File: src/rtl/gpio_irq_lbus_if.sv
// Local-bus slave port for the GPIO edge-interrupt block: byte-offset
// address, write/read strobes, write data and combinational read data.
interface gpio_irq_lbus_if #(
    parameter int NUM = 10
);
    logic           lb_wr;
    logic           lb_rd;
    logic [7:0]     lb_addr;
    logic [NUM-1:0] lb_wdata;
    logic [NUM-1:0] rdata;

    modport master (output lb_wr, lb_rd, lb_addr, lb_wdata, input rdata);
    modport slave  (input lb_wr, lb_rd, lb_addr, lb_wdata, output rdata);
endinterface

File: src/rtl/gpio_irq_lbus.sv
// GPIO edge-interrupt slave: synchronises and debounces raw pin levels,
// latches enabled rising/falling edges into PENDING and drives a level irq.

// Per-pin debounce: accepts a new synchronised level once it has persisted
// for DEB_CNT prescaler ticks; any return to the old level restarts the count.
module gpio_irq_deb #(
    parameter int DEB_CNT = 4
) (
    input  logic lb_clk,
    input  logic rst,
    input  logic tick,
    input  logic s,
    output logic level,
    output logic acc
);
    logic [3:0] cnt;

    // Accept pulse is high on the cycle whose edge commits the new level.
    assign acc = (s != level) && tick && (cnt == 4'(DEB_CNT - 1));

    // Count persistence ticks and commit the level when the count completes.
    always_ff @(posedge lb_clk or posedge rst) begin
        if (rst) begin
            cnt   <= '0;
            level <= 1'b0;
        end else if (s == level) begin
            cnt <= '0;
        end else if (acc) begin
            cnt   <= '0;
            level <= s;
        end else if (tick) begin
            cnt <= cnt + 4'd1;
        end
    end
endmodule

module gpio_irq_lbus #(
    parameter int NUM     = 10,
    parameter int DIV     = 1000,
    parameter int DEB_CNT = 4
) (
    input  logic                  lb_clk,
    input  logic                  rst,
    gpio_irq_lbus_if.slave        xt_lb,
    input  logic [NUM-1:0]        gpio_in,
    output logic                  irq
);
    localparam logic [7:0] A_RISE = 8'h04;
    localparam logic [7:0] A_FALL = 8'h08;
    localparam logic [7:0] A_PEND = 8'h0C;
    localparam logic [7:0] A_LVL  = 8'h10;

    logic [NUM-1:0] sync1, sync2;
    logic [15:0]    pcnt;
    logic           tick;
    logic [NUM-1:0] level, acc, set;
    logic [NUM-1:0] rise_en, fall_en, pend;
    logic [NUM-1:0] w1c;

    // Two-flop synchroniser; nothing else looks at gpio_in.
    always_ff @(posedge lb_clk or posedge rst) begin
        if (rst) begin
            sync1 <= '0;
            sync2 <= '0;
        end else begin
            sync1 <= gpio_in;
            sync2 <= sync1;
        end
    end

    assign tick = (pcnt == 16'(DIV - 1));

    // Debounce prescaler, wraps after DIV cycles.
    always_ff @(posedge lb_clk or posedge rst) begin
        if (rst)       pcnt <= '0;
        else if (tick) pcnt <= '0;
        else           pcnt <= pcnt + 16'd1;
    end

    genvar i;
    generate
        for (i = 0; i < NUM; i++) begin : g_pin
            gpio_irq_deb #(.DEB_CNT(DEB_CNT)) u_deb (
                .lb_clk (lb_clk),
                .rst    (rst),
                .tick   (tick),
                .s      (sync2[i]),
                .level  (level[i]),
                .acc    (acc[i])
            );
            // A committed level change is a rise when the new level is 1.
            assign set[i] = acc[i] & (sync2[i] ? rise_en[i] : fall_en[i]);
        end
    endgenerate

    assign w1c = (xt_lb.lb_wr && xt_lb.lb_addr == A_PEND) ? xt_lb.lb_wdata : '0;

    // Config registers and pending bits; hardware set beats software clear.
    always_ff @(posedge lb_clk or posedge rst) begin
        if (rst) begin
            rise_en <= '0;
            fall_en <= '0;
            pend    <= '0;
        end else begin
            if (xt_lb.lb_wr && xt_lb.lb_addr == A_RISE) rise_en <= xt_lb.lb_wdata;
            if (xt_lb.lb_wr && xt_lb.lb_addr == A_FALL) fall_en <= xt_lb.lb_wdata;
            pend <= (pend & ~w1c) | set;
        end
    end

    // irq is an OR of flops only, so no pin-to-irq combinational path.
    assign irq = |pend;

    // Read mux; unmapped offsets return zero.
    always_comb begin
        xt_lb.rdata = '0;
        if (xt_lb.lb_rd) begin
            case (xt_lb.lb_addr)
                A_RISE:  xt_lb.rdata = rise_en;
                A_FALL:  xt_lb.rdata = fall_en;
                A_PEND:  xt_lb.rdata = pend;
                A_LVL:   xt_lb.rdata = level;
                default: xt_lb.rdata = '0;
            endcase
        end
    end
endmodule

File: src/flat_wrapper.sv
// flat-port wrapper written by rule: the top's interface ports become plain ports
module gpio_irq_lbus_flat 
#(
    parameter int NUM     = 10,
    parameter int DIV     = 1000,
    parameter int DEB_CNT = 4
)
  (lb_clk, rst, gpio_in, irq, xt_lb_lb_wr, xt_lb_lb_rd, xt_lb_lb_addr, xt_lb_lb_wdata, xt_lb_rdata);
  gpio_irq_lbus_if #(.NUM(NUM)) xt_lb_i ();
  input  logic lb_clk;
  input  logic rst;
  input  logic [NUM-1:0] gpio_in;
  output logic irq;
  input wire logic [$bits(xt_lb_i.lb_wr)-1:0] xt_lb_lb_wr;
  input wire logic [$bits(xt_lb_i.lb_rd)-1:0] xt_lb_lb_rd;
  input wire logic [$bits(xt_lb_i.lb_addr)-1:0] xt_lb_lb_addr;
  input wire logic [$bits(xt_lb_i.lb_wdata)-1:0] xt_lb_lb_wdata;
  output wire logic [$bits(xt_lb_i.rdata)-1:0] xt_lb_rdata;
  assign xt_lb_i.lb_wr = xt_lb_lb_wr;
  assign xt_lb_i.lb_rd = xt_lb_lb_rd;
  assign xt_lb_i.lb_addr = xt_lb_lb_addr;
  assign xt_lb_i.lb_wdata = xt_lb_lb_wdata;
  assign xt_lb_rdata = xt_lb_i.rdata;
  gpio_irq_lbus #(.NUM(NUM), .DIV(DIV), .DEB_CNT(DEB_CNT)) u_core (.lb_clk(lb_clk), .rst(rst), .xt_lb(xt_lb_i), .gpio_in(gpio_in), .irq(irq));
endmodule
File: config.mk
export PLATFORM = ihp-sg13g2
export DESIGN_NAME = gpio_irq_lbus_flat
export DESIGN_NICKNAME = d
export VERILOG_FILES = /design/src/rtl/gpio_irq_lbus_if.sv /design/src/rtl/gpio_irq_lbus.sv /design/src/flat_wrapper.sv
export SDC_FILE = /design/constraint.sdc
export NUM_CORES = 1
export LEC_CHECK = 0
export ABC_CLOCK_PERIOD_IN_PS = 2800
export CAP_MARGIN = 10
export CORE_UTILIZATION = 55
export DETAILED_ROUTE_END_ITERATION = 10
export DONT_BUFFER_PORTS = 1
export HOLD_SLACK_MARGIN = 0.08
export PLACE_DENSITY = 0.83
export SYNTH_ARGS = -nofsm -noshare
export SYNTH_HDL_FRONTEND = slang
export SYNTH_SLANG_ARGS = --single-unit
File: constraint.sdc
create_clock -name lb_clk -period 2.8 [get_ports lb_clk]
set_input_delay 0.42 -clock lb_clk [delete_from_list [all_inputs] [get_ports lb_clk]]
set_output_delay 0.42 -clock lb_clk [all_outputs]
set_load 0.02 [all_outputs]
==> Word-level counts from Yosys, hierarchy flattened <==
Cells that the tools add are included.
{ "op_classes": {"add_sub_neg": 11, "n_eq_ne": 35, "mux": 44, "bitwise": 23, "reduce_logical": 44} }
{ "ops": {"columns": ["cell", "n"], "rows": [
  ["two-way mux 4 bit", 30],
  ["adder 4 x 1 -> 4 bit (second input constant)", 10],
  ["== test 4 x 2 -> 1 bit (second input constant)", 10],
  ["one-hot mux 10 bit (4 select lines)", 1],
  ["nonzero test 3 bit", 10],
  ["logical AND 1 bit", 23],
  ["two-way mux 10 bit", 2],
  ["AND reduction 2 bit", 10],
  ["adder 16 x 1 -> 16 bit (second input constant)", 1],
  ["== test 16 x 10 -> 1 bit (second input constant)", 1],
  ["== test 8 x 4 -> 1 bit (second input constant)", 2],
  ["two-way mux 16 bit", 1],
  ["AND 1 bit", 10],
  ["AND 10 bit", 1],
  ["== test 1 bit", 10],
  ["two-way mux 1 bit", 10],
  ["!= test 1 bit", 10],
  ["inverter 1 bit", 10],
  ["inverter 10 bit", 1],
  ["OR 10 bit", 1],
  ["OR reduction 10 bit", 1],
  ["== test 8 x 3 -> 1 bit (second input constant)", 1],
  ["== test 8 x 5 -> 1 bit (second input constant)", 1]
]} }
{ "word_totals": {"reg_bits": 116, "input_bits": 32, "output_inout_bits": 11, "word_cells": 183} }

==> Depth between registers and ports, before layout <==
Gate-level depths: netlist (run 1).
{ "logic_depth": {"depth_word": 6, "mapped_depth": 8, "depth_no_buf": 4} }

==> Hierarchy <==
Synthesis (run 1) repeated with hierarchy kept, for this count alone.
{ "hier_totals": {"cells_unflattened": 475, "hier_area_um2": 9766.5} }
{ "modules_own_cells": {"columns": ["mod", "instances", "cells_each", "area_each_um2", "seq_area_each_um2"], "rows": [
  ["gpio_irq_lbus", 1, 255, 5393.8, 3233.3],
  ["gpio_irq_deb", 10, 22, 437.3, 244.9]
]} }

==> Least setup slack after synthesis (run 1) <==
No wires, ideal clock.
{ "synth_path": {"path_type": "input to output", "start": "in xt_lb_lb_addr[0]", "end": "out xt_lb_rdata[0]", "arrival_time_ns": 1.112, "required_time_ns": 2.380, "setup_slack_ns": 1.268, "cell_stages": 4, "path_buffers": 1, "path_cell_list": "nor4_2 > nand4_1 > buf_1 > o21ai_1"} }
{ "synth_via": {"elab_chain_len": 3, "word_cells_on_any_way": 6} }
{ "synth_rtl": {"columns": ["item", "line", "source"], "rows": [
  ["start: declaration", "flat_wrapper.sv:16", "input wire logic [$bits(xt_lb_i.lb_addr)-1:0] xt_lb_lb_addr;"],
  ["== test 8 x 5 -> 1 bit (tied with other cells)", "gpio_irq_lbus.sv:118", "case (xt_lb.lb_addr)"],
  ["one-hot mux 10 bit (4 select lines) (*)", "gpio_irq_lbus.sv:118", null],
  ["two-way mux 10 bit (*)", "gpio_irq_lbus.sv:117", "if (xt_lb.lb_rd) begin"],
  ["end: declaration", "flat_wrapper.sv:18", "output wire logic [$bits(xt_lb_i.rdata)-1:0] xt_lb_rdata;"]
]} }
Mark *: on every way between the ends. The rest lies on a longest branch, timed or not.

==> Worst setup path after layout (run 1) <==
{ "layout_path": {"start": "in xt_lb_lb_addr[0]", "end": "out xt_lb_rdata[6]"} }
Same word-level chain as after synthesis.

==> metrics.txt, run 1 <==
startpoint types input port; iteration count of the initial detailed-routing pass 5; Vias 4446; Hold Path Cell Cnt 1; violated checks max-fanout violations; Metal3 wire len 7310 um; Crit Path Max Fanout 6; DP Area 10400 um2; hold path startpoint xt_lb_lb_wdata[6]; Flop pwr share 60.6%; Reg area 5680 um2; Final period util 66.6%; most common cell after layout, fill and taps aside dfrbpq_1; CTS tree done; setup ws final 935 ps; synthesized flop and latch total 116; Clock power frac 37.1%; setup violators final 0; clock slew at reported path FFs 40 ps; Crit. End Element primary output; Unique masters post-synth 29; Initial DRC Count 220; Yosys warnings 1; WL final 18000 um; DP HPWL 12700 um; GRT overflow 0; worst reg2reg path depth 6; # rows 36; diodes inserted 0; largest net degree at the start of global routing 24; GP Congestion 0.474; post_cts resized 0; Initial Utilization 55.9%; initial antenna violation count 0; fmax 536 MHz; clk sinks 116; TNS Setup 0 ps; switch share 15.8%; area grow syn2layout 9.76%; IO Pins 43; Worst Path Required 2380 ps; Gate power share 2.4%; Tmin final 1870 ps; die width 173 um; FF-to-FF Start u_core.pcnt[6]; Fill cells 846; status finished with violations; number of buffers added on ports 0; share of cells above drive strength 1 8.86%; Lkg Pwr 537 nW; worst relative slew slack 81.5%; routed length per instance 28.5 um; DP Worst Slack 936 ps; most frequent cells in the layout 116 x dfrbpq_1, 67 x mux2_1, 44 x o21ai_1, 39 x buf_1, 37 x nor2_1; Clock Tree Root buf_4; Hold Buf Count CTS 10; worst reg2reg setup slack 1060 ps; H-Tree Depth 5; clock skew 16.4 ps; Pint 3.14 mW; die span in y 173 um; post-synthesis sequential area ratio 54.2%; postcts setup bufs 0; DRC violations left 0; Arr. time, crit path 1450 ps; final slew viol count 0; DR WL Metal4 799 um; pin slew with the least headroom to its limit 463 ps; area of the multi-input gates 4320 um2; synthesized net count 578; Via-to-Cell Ratio 7.03; Avg Cell Area, Syn 19.2 um2; sw power 591 uW; Hold/Removal Path Class in -> reg; clock tree buffer depth 3; Inserted Clock Buffers 49; antenna-violating nets left 0; vias in the first global route 4401; post-synthesis cell area 10500 um2; CORE AREA 18700 um2; DRT Metal2 WL 9900 um; max-fanout violation count 1; Die ar. 29900 um2; hold path endpoint u_core.rise_en[6]; Setup crit start xt_lb_lb_addr[0]; fin nets 654; Total Routing Usage GR 8.17%; number of well taps 0; worst vdd ir 3360 uV; worst r2r dst u_core.g_pin[8].u_deb.cnt[0]; Mapped Cells 546; RSZ-0062 raised after global routing no; Design Area, Final 11500 um2; pwr dens 325 nW/um2; max cap viols 0; first-pass GRT wire length 29100 um; Final Hold Viols 0; WS Path Type in -> out; Worst-Skew Late Latency 430 ps
## metal layers
metal | GRT usage [%] | vias to the layer above | share of wire (%)
Metal5 | 0 | - | 0
Metal3 | 11.7 | 151 | 41
Metal4 | 0.195 | 0 | 4.4
Metal2 | 22.0 | 2105 | 55
Metal1 | - | 2190 | -
## sequential cells by signal, indices dropped and copies added, names as in the netlist
signal	flops
u_core.g_pin.u_deb.cnt	40
u_core.pcnt	16
u_core.fall_en	10
u_core.g_pin.u_deb.level	10
u_core.pend	10
u_core.rise_en	10
u_core.sync1	10
u_core.sync2	10
## worst max-delay path by stage
stage	end	slack, ps	depth (start not counted)
2_1_floorplan	u_core.fall_en[0]	180	1
3_3_place_gp	xt_lb_rdata[1]	980	4
3_5_place_dp	xt_lb_rdata[6]	940	4
4_1_cts	xt_lb_rdata[7]	930	4
5_1_grt	xt_lb_rdata[7]	830	4
6_report	xt_lb_rdata[6]	930	4
## cells by family after synthesis
kind of cell	after synthesis	synth area share (%)
AO/OA/AOI/OAI	79	7.01
XOR/XNOR	24	3.32
buffers and inverters	42	4.54
flip-flops	116	54.2
multiplexers	67	11.6
AND/OR/NAND/NOR	218	19.3
## stage by stage
| step | util [%] | hold slack [ps] | std cells | total power, mW |
|---|---|---|---|---|
| 6_report | 61.4 | 120 | 632 | 3.74 |
| 3_3_place_gp | 55.3 | 184 | 558 | 2.36 |
| 2_1_floorplan | - | 184 | 546 | 2.35 |
| 3_5_place_dp | 55.3 | 184 | 558 | 2.36 |
| 5_1_grt | 61.4 | 80.5 | 632 | 3.83 |
| 4_1_cts | 61.1 | 109 | 629 | 3.73 |
## Yosys cell counts, drive strengths merged
library cell	n	area [um2]
and2	10	90.7
mux2	67	1220
nand4	24	261
or3	12	152
o21ai	44	399
nor2	38	279
inv	15	81.6
buf	27	394
dfrbpq	116	5680
nand3	30	272
and3	3	38.1
xor2	4	58.1
a21oi	25	227
nor2b	35	321
a22oi	10	108
nand2	36	261
and4	3	43.5
nor4	16	196
nor3	11	107
xnor2	20	290
## cell type report
type / count / share of cell area [%]
Inverter: 15 / 0.710
Timing Repair Buffer: 52 / 4.31
Clock buffer: 49 / 7.44
Clock inverter: 12 / 0.568
Sequential cell: 116 / 49.4
Multi-Input combinational cell: 388 / 37.6
## worst max-delay path, cell delays in order
cell and delay (ps):
nor4_2 200, nand4_1 360, buf_1 200, o21ai_1 260
## power by group through the flow
stage	sequential (mW)	clock (mW)	combinational (mW)
after floorplan	2.29	0	0.0593
after global routing	2.26	1.47	0.0961
after global placement	2.28	0	0.0719
final	2.26	1.38	0.0880
after CTS	2.26	1.38	0.0846
after detailed placement	2.29	0	0.0755
(Power assumes the default switching activity.)
==> inputs of run 2 (changes only) <==
- ABC_CLOCK_PERIOD_IN_PS: 2800 -> 1600
- clock period: 2.8 -> 1.6 ns (I/O delays scaled with it)
==> metrics.txt, run 2 (synthesized netlist as in run 1, its figures left out) <==
most frequent cells in the layout 116 x dfrbpq_1, 67 x mux2_1, 51 x buf_1, 44 x o21ai_1, 37 x nor2_1 (was 116 x dfrbpq_1, 67 x mux2_1, 44 x o21ai_1, 39 x buf_1, 37 x nor2_1); Lkg Pwr 521 nW (was 537 nW); fmax 668 MHz; startpoint types register (was input port); CTS tree done (unchanged); number of buffers added on ports 0 (unchanged); postcts setup bufs 0 (unchanged); Final Hold Viols 0 (unchanged); crit-path most repeated cell buf_1; share of cells above drive strength 1 9.44% (was 8.86%); Power, Total 6.58 mW (was 3.74 mW); Design Area, Final 11800 um2 (was 11500 um2); Initial Utilization 55.9% (unchanged); status finished with violations (unchanged); routed length per instance 29.4 um (was 28.5 um); pin slew with the least headroom to its limit 357 ps (was 463 ps); # rows 36 (unchanged); violated checks max-fanout violations (unchanged); largest register by flop count u_core.g_pin.u_deb.cnt (unchanged); max reg flops 40 (unchanged); Inserted Clock Buffers 49 (unchanged); IO Pins 43 (unchanged); GP Congestion 0.483 (was 0.474); Hold/Removal Path Class in -> reg (unchanged); worst relative slew slack 85.8% (was 81.5%); iteration count of the initial detailed-routing pass 4 (was 5); initial antenna violation count 0 (unchanged); worst vdd ir 6840 uV (was 3360 uV); Worst Path Required 1910 ps (was 2380 ps); Fill cells 846 (unchanged); DP HPWL 12800 um (was 12700 um); crit-path max cell delay 280 ps (was 360 ps); Tmin final 1500 ps; die width 173 um (unchanged); vias in the first global route 4601 (was 4401); setup violators final 0 (unchanged); Initial DRC Count 288 (was 220); DP Area 10500 um2 (was 10400 um2); Die ar. 29900 um2 (unchanged); Via-to-Cell Ratio 7.01 (was 7.03); first-pass GRT wire length 30800 um (was 29100 um); Crit. End Element register (was primary output); Worst-Skew Late Latency 430 ps (about the same); slowest CP cell and3_1 (was nand4_1); critical-path cell list nor4_2, and3_1, buf_2, buf_1, buf_1, nand4_1, mux2_1 (was nor4_2, nand4_1, buf_1, o21ai_1); GRT overflow 0 (unchanged); RSZ-0062 raised after global routing no (unchanged); antenna-violating nets left 0 (unchanged); max-fanout violation count 1 (unchanged); TNS Setup 0 ps (unchanged); top flop regs u_core.g_pin.u_deb.cnt x40, u_core.pcnt x16 (unchanged); Final period util 93.6%; CORE AREA 18700 um2 (unchanged); clock tree buffer depth 3 (unchanged); clock slew at reported path FFs 40 ps (about the same); max cap viols 0 (unchanged); H-Tree Depth 5 (unchanged); number of well taps 0 (unchanged); Arr. time, crit path 1810 ps (was 1450 ps); Vias 4608 (was 4446); Clock Tree Root buf_4 (unchanged); most common cell after layout, fill and taps aside dfrbpq_1 (unchanged); Total Routing Usage GR 8.81% (was 8.17%); largest net degree at the start of global routing 17 (was 24); area grow syn2layout 12.5% (was 9.76%); DRC violations left 0 (unchanged); WL final 19300 um (was 18000 um); clock skew 10.5 ps (was 16.4 ps); die span in y 173 um (unchanged); fin nets 679 (was 654); WS Path Type reg -> reg (was in -> out); clk sinks 116 (unchanged); Crit Path Max Fanout 8 (was 6); final slew viol count 0 (unchanged); pwr dens 558 nW/um2 (was 325 nW/um2); diodes inserted 0 (unchanged)
-- run 2: final cells by class --
cell class,instances,area (um2),share of cell area (%)
Timing Repair Buffer,77,778,6.60
Clock inverter,12,65.3,0.554
Multi-Input combinational cell,388,4320,36.7
Sequential cell,116,5680,48.2
Inverter,15,83.5,0.708
Clock buffer,49,856,7.26
-- run 2: path summary, 6_finish.rpt --
check                           slack (ps)  depth (start not counted)                            to              from
worst max-delay path                   100                          7  u_core.g_pin[7].u_deb.cnt[3]    u_core.pcnt[3]
worst min-delay path                   120                          3             u_core.fall_en[3]  xt_lb_lb_addr[2]
worst max register to register         100                          7  u_core.g_pin[7].u_deb.cnt[3]    u_core.pcnt[3]
worst min register to register         190                          0               u_core.sync2[4]   u_core.sync1[4]
max in group asynchronous             1030                          3             u_core.fall_en[7]               rst
min in group asynchronous              150                          2  u_core.g_pin[3].u_deb.cnt[2]               rst
-- run 2: repair_timing --
action / 4_1_cts / 5_1_grt
hold buffers: 21 / 0
gates resized for setup: 0 / 0
setup endpoints to repair: 0 / 0
hold endpoints to repair: 40 / 0
-- run 2: worst max-delay path: cells and delay by family (launching register included) --
kind,cells,cell delay [ps]
flops,1,220
buf+inv,3,370
simple gates,3,630
mux,1,160
-- run 2: metrics by stage --
step | instances | setup slack (ps) | utilization [%] | hold slack, ps
finish | 657 | 103 | 62.9 | 122
global route | 657 | 6.76 | 62.9 | 90.3
CTS | 656 | 98.3 | 62.8 | 104
detailed placement | 574 | 113 | 56.1 | 184
global placement | 573 | 277 | 56.1 | 184
floorplan | 546 | 135 | - | 184
-- run 2: power breakdown --
| part | internal (mW) | switching, mW |
|---|---|---|
| clock network | 1.50 | 0.929 |
| logic | 0.0809 | 0.0986 |
| registers | 3.93 | 0.0334 |
-- run 2: per-layer routing --
layer	routed length [um]	up-vias	track usage, %	share of wire (%)
Metal1	-	2249	-	-
Metal2	10700	2162	24.2	55
Metal5	15	-	0	0.078
Metal4	1120	4	0.375	5.8
Metal3	7480	193	12.2	39
==> inputs of run 3 (changes only) <==
- GPL_TIMING_DRIVEN: default -> 0
==> metrics.txt, run 3 (synthesized netlist as in run 1, its figures left out) <==
most frequent cells in the layout 114 x dfrbpq_1, 67 x mux2_1, 47 x buf_1, 44 x o21ai_1, 40 x buf_4 (was 116 x dfrbpq_1, 67 x mux2_1, 51 x buf_1, 44 x o21ai_1, 37 x nor2_1); Via-to-Cell Ratio 7.02 (was 7.01); share of cells above drive strength 1 12.4% (was 9.44%); top flop regs u_core.g_pin.u_deb.cnt x40, u_core.pcnt x16 (unchanged); fmax 662 MHz (was 668 MHz); DP Worst Slack -284 ps (was 113 ps); Arr. time, crit path 1820 ps (was 1810 ps); Crit Path Max Fanout 8 (unchanged); GP Congestion 0.476 (was 0.483); crit-path max cell delay 220 ps (was 280 ps); Metal3 wire len 9020 um (was 7480 um); H-Tree Depth 5 (unchanged); Total Routing Usage GR 9.48% (was 8.81%); slowest CP cell dfrbpq_1 (was and3_1); Clock power frac 37.3% (was 37.0%); max reg flops 40 (unchanged); most common cell after layout, fill and taps aside dfrbpq_1 (unchanged); DRT Metal2 WL 11300 um (was 10700 um); IO Pins 43 (unchanged); # rows 36 (unchanged); max-fanout violation count 1 (unchanged); Power, Total 6.62 mW (was 6.58 mW); GRT overflow 0 (unchanged); Initial DRC Count 333 (was 288); clock skew 13.2 ps (was 10.5 ps); clock tree buffer depth 3 (unchanged); WL final 21300 um (was 19300 um); Gate power share 2.8% (was 2.7%); largest net degree at the start of global routing 17 (unchanged); final slew viol count 0 (unchanged); violated checks max-fanout violations (unchanged); initial antenna violation count 0 (unchanged); routed length per instance 31.7 um (was 29.4 um); CORE AREA 18700 um2 (unchanged); diodes inserted 0 (unchanged); Pint 5.51 mW (was 5.52 mW); number of buffers added on ports 0 (unchanged); antenna-violating nets left 0 (unchanged); iteration count of the initial detailed-routing pass 4 (unchanged); Inserted Clock Buffers 49 (unchanged); worst relative slew slack 84.2% (was 85.8%); Finished Core Util 64.5% (was 62.9%); Flop pwr share 59.8% (was 60.3%); Final period util 94.4% (was 93.6%); Lkg Pwr 512 nW (was 521 nW); DR WL Metal4 972 um (was 1120 um); critical-path cell list nor4_2, and3_1, buf_8, buf_4, buf_16, buf_4, nand4_1, mux2_1 (was nor4_2, and3_1, buf_2, buf_1, buf_1, nand4_1, mux2_1); WS Path Type reg -> reg (unchanged); Hold/Removal Path Class in -> reg (unchanged); critical path's top delay family simple AND/OR/NAND/NOR gates (unchanged); number of well taps 0 (unchanged); Crit. End Element register (unchanged); die span in y 173 um (unchanged); CTS tree done (unchanged); setup violators final 0 (unchanged); first-pass GRT wire length 32700 um (was 30800 um); Final Hold Viols 0 (unchanged); critical path buffer and inverter count 4 (was 3); Die ar. 29900 um2 (unchanged); DRC violations left 0 (unchanged); startpoint types register (unchanged); clock slew at reported path FFs 40 ps (about the same); die width 173 um (unchanged); pwr dens 547 nW/um2 (was 558 nW/um2); status finished with violations (unchanged); switch share 16.7% (was 16.1%); Clock Tree Root buf_4 (unchanged); Worst-Skew Late Latency 430 ps (about the same); area grow syn2layout 15.4% (was 12.5%); DP HPWL 14300 um (was 12800 um); setup ws final 89.6 ps (was 103 ps); clk sinks 116 (unchanged); Vias 4712 (was 4608); largest register by flop count u_core.g_pin.u_deb.cnt (unchanged); crit-path most repeated cell buf_4 (was buf_1); sw power 1.10 mW (was 1.06 mW); worst vdd ir 4630 uV (was 6840 uV); vias in the first global route 4624 (was 4601); Initial Utilization 55.9% (unchanged); max cap viols 0 (unchanged); pin slew with the least headroom to its limit 395 ps (was 357 ps); worst reg2reg setup slack 90 ps (was 100 ps); Worst Path Required 1910 ps (about the same); fin nets 693 (was 679); Tmin final 1510 ps (was 1500 ps)
-- run 3: cell types whose count changed in the layout (fill, tap and decap cells not counted), sizes merged --
cell and change:
buf +15, dlygate4sd3 -1
-- run 3: worst paths after layout --
kind | from | endpoint | cells past startpoint
setup / recovery | u_core.pcnt[3] | u_core.g_pin[6].u_deb.cnt[3] | 8
hold / removal | xt_lb_lb_wr | u_core.rise_en[9] | 3
setup reg to reg | u_core.pcnt[3] | u_core.g_pin[6].u_deb.cnt[3] | 8
hold reg to reg | u_core.sync1[5] | u_core.sync2[5] | 0
max in group asynchronous | rst | u_core.pend[7] | 5
min in group asynchronous | rst | u_core.g_pin[7].u_deb.level | 3
-- run 3: layout make-up --
cell class	count	area, um2
Buffer	27	394
Clock buffer	49	856
Clock inverter	12	65.3
Fill cell	827	6650
Inverter	15	83.5
Multi-Input combinational cell	388	4320
Sequential cell	116	5690
Timing Repair Buffer	64	689
-- run 3: power groups by stage --
stage | combinational [mW] | sequential (mW) | clock [mW]
after floorplan | 0.104 | 3.99 | 0
after global placement | 0.127 | 4.00 | 0
after detailed placement | 0.147 | 4.00 | 0
after CTS | 0.184 | 3.96 | 2.44
after global routing | 0.201 | 3.96 | 2.61
final | 0.187 | 3.96 | 2.47
-- run 3: through the flow --
step | setup TNS, ps | cell area, um2 | hold WS, ps | std cells
after floorplan | 0 | 10500 | 184 | 546
after global placement | -20440 | 10500 | 184 | 546
after detailed placement | -5550 | 10800 | 184 | 586
after CTS | 0 | 12100 | 109 | 668
after global routing | -27.0 | 12100 | 123 | 671
final | 0 | 12100 | 126 | 671
-- run 3: what timing repair did --
item,4_1_cts,5_1_grt
setup buffers,1,3
gates resized for setup,7,7
endpoints found under the setup margin,28,28
hold buffers,20,0
pin swaps,2,5
hold endpoints to repair,40,0
-- run 3: worst min-delay path, delay by kind of cell --
family	cells	cell delay (ps)
buffers and inverters	1	110
muxes	1	110
and+or+nand+nor	1	30
-- run 3: per-layer routing --
| layer | track usage (%) | vias up | part of all wire (%) |
|---|---|---|---|
| Metal1 | - | 2270 | - |
| Metal2 | 24.7 | 2257 | 53 |
| Metal3 | 14.2 | 185 | 42 |
| Metal4 | 0.240 | 0 | 4.6 |
| Metal5 | 0 | - | 0 |
